[src/rtl/vr_mem_pkg.sv]
// vr_mem_pkg: shared state enum, width defaults, BE_ALL and watchdog width helper for the memory-port arbiter
package vr_mem_pkg;
  typedef enum logic [1:0] {IDLE, BUSY_IF, BUSY_LS} state_t;
  localparam int DEF_ADDR_W = 32;
  localparam int DEF_DATA_W = 32;
  localparam int DEF_TIMEOUT = 64;
  localparam logic [3:0] BE_ALL = 4'hF;
  localparam int WD_W = $clog2(DEF_TIMEOUT);
  function automatic int wd_w(input int t);
    return $clog2(t);
  endfunction
endpackage

[src/rtl/vr_mem_arb.sv]
// vr_mem_arb: one-outstanding arbiter of IF/LS onto one memory port (LS priority, IF starvation bound, watchdog abort); ports CLK/RST_N, IF_*, LS_*, MEM_*
module vr_mem_arb import vr_mem_pkg::*; #(
  parameter int ADDR_W = DEF_ADDR_W,
  parameter int DATA_W = DEF_DATA_W,
  parameter int LS_MAX = 4,
  parameter int TIMEOUT = DEF_TIMEOUT
) (
  input  logic              CLK,
  input  logic              RST_N,
  input  logic              IF_REQ,
  input  logic [ADDR_W-1:0] IF_ADDR,
  output logic              IF_ACK,
  output logic [DATA_W-1:0] IF_RDATA,
  output logic              IF_ERR,
  input  logic              LS_REQ,
  input  logic              LS_WE,
  input  logic [ADDR_W-1:0] LS_ADDR,
  input  logic [DATA_W-1:0] LS_WDATA,
  input  logic [3:0]        LS_BE,
  output logic              LS_ACK,
  output logic [DATA_W-1:0] LS_RDATA,
  output logic              LS_ERR,
  output logic              MEM_REQ,
  output logic              MEM_WE,
  output logic [ADDR_W-1:0] MEM_ADDR,
  output logic [DATA_W-1:0] MEM_WDATA,
  output logic [3:0]        MEM_BE,
  input  logic              MEM_ACK,
  input  logic [DATA_W-1:0] MEM_RDATA
);
  localparam int WW = wd_w(TIMEOUT);
  state_t state;
  logic [3:0] starve_cnt;
  logic [WW-1:0] wd;
  logic busy, to, done, gnt_ls, gnt_if;
  always_comb begin
    busy = state != IDLE;
    to = busy && wd == WW'(TIMEOUT - 1) && !MEM_ACK;
    done = busy && (MEM_ACK || to);
    gnt_ls = state == IDLE && LS_REQ && (!IF_REQ || starve_cnt < 4'(LS_MAX));
    gnt_if = state == IDLE && IF_REQ && !gnt_ls;
    IF_ACK = state == BUSY_IF && done;
    IF_ERR = IF_ACK && to;
    IF_RDATA = IF_ACK && !to ? MEM_RDATA : '0;
    LS_ACK = state == BUSY_LS && done;
    LS_ERR = LS_ACK && to;
    LS_RDATA = LS_ACK && !to ? MEM_RDATA : '0;
  end
  always_ff @(posedge CLK or negedge RST_N)
    if (!RST_N) begin
      state <= IDLE;
      MEM_REQ <= 1'b0;
      MEM_WE <= 1'b0;
      MEM_ADDR <= '0;
      MEM_WDATA <= '0;
      MEM_BE <= '0;
    end else if (gnt_ls) begin
      state <= BUSY_LS;
      MEM_REQ <= 1'b1;
      MEM_WE <= LS_WE;
      MEM_ADDR <= LS_ADDR;
      MEM_WDATA <= LS_WDATA;
      MEM_BE <= LS_BE;
    end else if (gnt_if) begin
      state <= BUSY_IF;
      MEM_REQ <= 1'b1;
      MEM_WE <= 1'b0;
      MEM_ADDR <= IF_ADDR;
      MEM_WDATA <= '0;
      MEM_BE <= BE_ALL;
    end else if (done) begin
      state <= IDLE;
      MEM_REQ <= 1'b0;
    end
  always_ff @(posedge CLK or negedge RST_N)
    if (!RST_N) starve_cnt <= '0;
    else if (gnt_ls) starve_cnt <= IF_REQ ? starve_cnt + 4'd1 : 4'd0;
    else if (gnt_if) starve_cnt <= '0;
  always_ff @(posedge CLK or negedge RST_N)
    if (!RST_N) wd <= '0;
    else if (gnt_ls || gnt_if) wd <= '0;
    else if (busy && !MEM_ACK) wd <= wd + WW'(1);
endmodule

[config.mk]
export PLATFORM = ihp-sg13g2
export DESIGN_NAME = vr_mem_arb
export DESIGN_NICKNAME = d
export VERILOG_FILES = /design/src/rtl/vr_mem_pkg.sv /design/src/rtl/vr_mem_arb.sv
export SDC_FILE = /design/constraint.sdc
export NUM_CORES = 1
export LEC_CHECK = 0
export BUFFER_PORTS_ARGS = -buffer_cell sg13g2_buf_2
export CAP_MARGIN = 40
export CORE_MARGIN = 18
export CORE_UTILIZATION = 45
export CTS_CLUSTER_DIAMETER = 60
export DETAILED_ROUTE_END_ITERATION = 10
export PLACE_DENSITY = 0.91
export SLEW_MARGIN = 20
export SYNTH_ARGS = -nofsm -noshare
export SYNTH_HDL_FRONTEND = slang
export SYNTH_SLANG_ARGS = --single-unit
[constraint.sdc]
create_clock -name CLK -period 1.1 [get_ports CLK]
set_input_delay 0.11 -clock CLK [delete_from_list [all_inputs] [get_ports CLK]]
set_output_delay 0.11 -clock CLK [all_outputs]
set_load 0.05 [all_outputs]
==> flow_summary.ini, run 1 <==
[route]
drtIter0Drc = 514
dr_wl_metal3_microns = 13150
top_layer_used = Metal4
wl_metal4_microns = 3054
drc_errors = 0
wl_per_cell_microns = 38.17
dr.pass1.iters = 5
vias_per_cell = 6.159
wl_metal2_microns = 15970
vias = 5192
ant_nets = 0
wirelength_microns = 32180

[clocking]
cts-htree-levels = 4
cts_buffers = 17
clkTransAtPathRegs_ps = 40
cts_buffer_depth = 2
cts_tree = done
numClockSinks = 81
clock_latency_ps = 340
root_buffer = buf_4

[floorplanning]
die_height_microns = 164.1
io_pins = 276
tap_cells = 0
initial_core_util_pct = 46.38
die_area_sq_mm = 0.02694
die_x_microns = 164.1
coreArea_sq_mm = 0.01593
fp-row-count = 33

[sta]
finalCriticalPeriod_ps = 1397
whs_ps = 31.95
worst_pin_slew_ps = 270.8
fin_setup_tns_ps = -14570
drv_fanout = 1
period_share_pct = 127.0
slew_headroom_pct = 89.20
hold_violations = 0
grt_setup_unrepaired = yes
report.final.slew_viol_count = 0
fmax_mhz = 715.6
worst_slack_ps = -297.5
final-setup-viol-count = 127
finalClockSkew_ps = 8.842

[layout]
regArea_sq_mm = 0.003975
nets = 968
antenna-diode-count = 0
finalNonFillerCells = 843
drive_above_1_share_pct = 46.50
fill_cells = 421
multi_input_area_sq_mm = 0.003061
syn2layout_area_growth_pct = 85.56

[yosys]
synth_compound_area_share_pct = 6.362
synthTopCellsByArea = dfrbpq_1 54%, mux2_1 16%, and2_1 8.1%
synthMuxAreaShare_pct = 15.72
synth.distinct_cells = 24
ys_ff_latch = 81
yosysTopAreaCell = dfrbpq_1
ys_top_cells_by_count = 81 x dfrbpq_1, 66 x and2_1, 64 x mux2_1
seq_area_frac_synth_pct = 53.72
synth-simple-area-share_pct = 17.02
yosysMostFrequentCell = dfrbpq_1
syn_area_per_cell_sq_um = 18.19
syn_area_sq_mm = 0.007386
synth_comb_area_leader = simple AND/OR/NAND/NOR gates
postSynthNetCount = 544
synth-xor-area-share_pct = 0.9826
synth_top_area_share_pct = 53.72
yosys_warnings = 1
syn_inst = 406
synthFlopType = dfrbpq_1

[worst_setup_path]
path_cells = buf_2 -> nor2_2 -> buf_1 -> nor2_2 -> nand2_2 -> nor3_2 -> buf_8
arrival_ps = 1290
crit_top_cell = nor2_2
path_class = flip-flop to output port
slowest_delay_ps = 210
cp-end-kind = output port
critPathLaunchType = flip-flop
path_max_fanout = 3
worstPathRequired_ps = 990
critPathSlowestCell = dfrbpq_2

[power]
leakagePower_nw = 343.5
peakVddDrop_mv = 10.21
power_density_mw_per_mm2 = 992.4

[place]
placedCellCount = 723
hpwl_microns = 18580
post-place-ws_ps = -48.61
gp_congestion = 0.5886
portBuffers = 275

[outcome]
status = complete, but fails checks
failed_checks = max-fanout violations, negative setup slack

[global_routing]
antenna_found_initial = 0
grt_pass1_wl_microns = 41480
grt.total_usage_pct = 14.37
grt_max_degree = 17
grt_overflow = 0
grt_pass1_vias = 4937

[flow_run]
cap_viol_max_count = 0

[hold_path]
hold_class = input pin to flip-flop
==> layout by cell type (no fill, tap or decap) <==
cell	netlist	final
and2_1	66	42
buf_1	13	27
dlygate4sd3_1	0	70
dfrbpq_2	0	4
buf_8	0	116
buf_4	5	10
xnor2_1	5	5
a21oi_2	0	1
nand2b_2	0	2
nor3_2	0	3
and3_1	1	1
nand4_1	2	2
a21oi_1	2	1
inv_1	40	55
nor2b_1	1	1
dfrbpq_1	81	77
buf_2	8	222
or4_1	2	2
nor4_1	1	1
nor2_1	10	6
nand2_1	8	7
and2_2	0	24
nand2b_1	3	1
nand2_2	1	2
nor3_1	4	1
nand3_1	38	38
mux2_1	64	64
buf_16	0	3
o21ai_1	47	47
and4_1	1	1
nor2_2	1	5
a21o_1	2	2
==> cells by family (layout without fill, tap and decap cells) <==
logic type,Yosys count,after routing
xor gates and xnor gates,5,5
buffers and inverters,66,503
muxes,64,64
AOI/OAI and AO/OA,51,51
DFF,81,81
and+or+nand+nor,139,139
==> registers in the layout (all words and copies together) (netlist names) <==
register,cells
MEM_ADDR,32
MEM_WE,1
MEM_WDATA,32
wd,6
starve_cnt,3
MEM_REQ,1
state,2
MEM_BE,4
==> worst paths after layout <==
check	start	to	slack (ps)	cells after the start
setup / recovery	state[0]	LS_ERR	-300	7
hold / removal	LS_REQ	starve_cnt[2]	30	3
setup reg to reg	state[0]	MEM_WDATA[26]	-100	9
hold reg to reg	MEM_WDATA[17]	MEM_WDATA[17]	290	2
max in group asynchronous	RST_N	MEM_ADDR[22]	650	3
min in group asynchronous	RST_N	MEM_WDATA[4]	50	1
==> final cells by class <==
cell class	instances	share of cell area (%)
Clock inverter	15	0.5957
Sequential cell	81	29.00
Timing Repair Buffer	431	43.62
Multi-Input combinational cell	259	22.33
Clock buffer	17	2.859
Inverter	40	1.589
==> per-layer routing <==
metal | up-vias | global-route usage [%]
Metal3 | 377 | 20.20
Metal1 | 2286 | -
Metal5 | - | 0
Metal4 | 0 | 2.293
Metal2 | 2529 | 37.25
==> worst max-delay path, delay by kind of cell, from the launching register on <==
family                 cells  cell delay (ps)
DFF                        1              210
buffers and inverters      3              330
and+or+nand+nor            4              410
==> where the power goes <==
group	total [mW]	internal [mW]	switching [mW]
clock network	2.01	1.14	0.868
registers	5.80	5.35	0.454
logic	5.80	2.39	3.41
total	13.6	8.87	4.73
==> through the flow <==
stage	utilization (%)	power (mW)	instance area [sq um]
2_1_floorplan	-	8.810	7386
3_3_place_gp	64.57	10.32	10280
3_5_place_dp	64.57	10.43	10280
4_1_cts	83.53	12.97	13300
5_1_grt	86.06	14.02	13710
6_report	86.06	13.60	13710
==> timing repair <==
| item | in CTS | in global routing |
|---|---|---|
| setup endpoints to repair | 68 | 144 |
| setup buffers | 9 | 11 |
| pin swaps | 57 | 16 |
| hold buffers | 70 | 0 |
| resized for setup | 183 | 73 |
| endpoints found under the hold margin | 70 | 0 |
No activity file was read; power rests on OpenSTA's default activity.
==> inputs of run 2 (changes only) <==
--- a/config.mk
+++ b/config.mk
@@ -8,10 +8,11 @@
 export BUFFER_PORTS_ARGS = -buffer_cell sg13g2_buf_2
 export CAP_MARGIN = 40
 export CORE_MARGIN = 18
-export CORE_UTILIZATION = 45
+export CORE_UTILIZATION = 48
+export CTS_BUF_LIST = sg13g2_buf_8
 export CTS_CLUSTER_DIAMETER = 60
 export DETAILED_ROUTE_END_ITERATION = 10
-export PLACE_DENSITY = 0.91
+export PLACE_DENSITY = 0.95
 export SLEW_MARGIN = 20
 export SYNTH_ARGS = -nofsm -noshare
 export SYNTH_HDL_FRONTEND = slang
==> constraint.sdc (replaced) <==
create_clock -name CLK -period 1.8 [get_ports CLK]
set_input_delay 0.18 -clock CLK [delete_from_list [all_inputs] [get_ports CLK]]
set_output_delay 0.18 -clock CLK [all_outputs]
set_load 0.05 [all_outputs]
==> flow_summary.ini, run 2 (synthesis gave the netlist of run 1 again) <==
[layout]
final_core_util_pct = 70.49
layout_common_cells = 276 x buf_2, 81 x dfrbpq_1, 66 x and2_1
fill_cells = 699
regArea_sq_mm = 0.003968
final_area_sq_mm = 0.01052
multi_input_area_sq_mm = 0.002961
syn2layout_area_growth_pct = 42.40
finalNonFillerCells = 741
nets = 866
antenna-diode-count = 0
reg_top3 = MEM_ADDR (32), MEM_WDATA (32), wd (6)
drive_above_1_share_pct = 39.81
layout_commonest_cell = buf_2

[clocking]
cts_buffers = 17
cts-htree-levels = 4
cts_buffer_depth = 2
numClockSinks = 81
root_buffer = buf_8
clkTransAtPathRegs_ps = 30
cts_tree = done
cts_post_setup_buffers_inserted = 0
cts_hold_buf = 0
cts_resized = 0
clock_latency_ps = 220

[route]
wl_per_cell_microns = 30.40
wl_metal4_microns = 349
wirelength_microns = 22530
vias_per_cell = 5.634
dr_wl_metal3_microns = 9935
drtIter0Drc = 270
wl_metal2_microns = 12230
vias = 4175
ant_nets = 0
drc_errors = 0
dr.pass1.iters = 4

[sta]
period_share_pct = 85.42
finalCriticalPeriod_ps = 1538
fmax_mhz = 650.4
drv_fanout = 1
fin_setup_tns_ps = 0
worst_slack_ps = 262.4
slew_headroom_pct = 88.01
worst_pin_slew_ps = 300.6
report.final.slew_viol_count = 0
whs_ps = 132.6
grt_setup_unrepaired = no
final-setup-viol-count = 0
hold_violations = 0
finalClockSkew_ps = 5.188

[place]
placedCellCount = 709
portBuffers = 275
dpl_cell_area_sq_mm = 0.01004
gp_congestion = 0.6825
hpwl_microns = 19370
post-place-ws_ps = 547.6

[worst_setup_path]
arrival_ps = 1360
reg2reg_depth = 7
worstPathRequired_ps = 1620
r2r_slack_ps = 620
path_class = flip-flop to output port
critPathLaunchType = flip-flop
path_max_fanout = 8
rr_startpoint = state[0]
r2r_end = MEM_WDATA[13]
cp-end-kind = output port

[power]
total_power_mw = 7.489
leakagePower_nw = 357.0
power_density_mw_per_mm2 = 712.0
peakVddDrop_mv = 18.70

[flow_run]
cap_viol_max_count = 0

[global_routing]
grt_pass1_vias = 4087
grt.total_usage_pct = 11.50
grt_overflow = 0
grt_pass1_wl_microns = 32620
grt_max_degree = 17
antenna_found_initial = 0

[floorplanning]
initial_core_util_pct = 49.50
coreArea_sq_mm = 0.01492
die_x_microns = 160.1
die_height_microns = 160.1
tap_cells = 0
die_area_sq_mm = 0.02562
fp-row-count = 32
io_pins = 276

[hold_path]
min_from = LS_WE
hold_class = input pin to flip-flop
min_to = MEM_WE
hold_depth = 3

[outcome]
failed_checks = max-fanout violations
status = complete, but fails checks
-- run 2: final cells by class --
class,instances,area share [%]
inverters,40,2.070
flip-flops and latches,81,37.73
clock buffers,17,3.812
multi-input cells,259,28.15
clock inverters,15,0.7763
repair buffers,329,27.46
-- run 2: worst max path at each step --
stage	from	to	slack, ps	depth (start not counted)
4_1_cts	state[1]	IF_RDATA[19]	300	5
3_3_place_gp	state[1]	IF_RDATA[30]	590	5
2_1_floorplan	state[1]	IF_ERR	600	5
5_1_grt	state[1]	IF_RDATA[16]	200	5
6_report	state[0]	IF_RDATA[21]	260	5
3_5_place_dp	state[1]	IF_RDATA[19]	550	5
-- run 2: routing by layer --
layer	vias to the layer above	GRT usage, %	share of wire, %
Metal2	2008	30.21	54
Metal3	84	17.25	44
Metal5	-	0	0.058
Metal4	2	0.08843	1.5
Metal1	2081	-	-
-- run 2: report_power, final --
| group | switching, mW | internal [mW] |
|---|---|---|
| clock | 0.476 | 0.712 |
| combinational | 1.83 | 0.962 |
| sequential | 0.237 | 3.27 |
-- run 2: worst max-delay path, cell delays in order (launching register included) --
cell and delay, ps:
dfrbpq_1 220, nand2b_1 120, nor2_1 270, buf_1 240, and2_1 140, buf_2 150
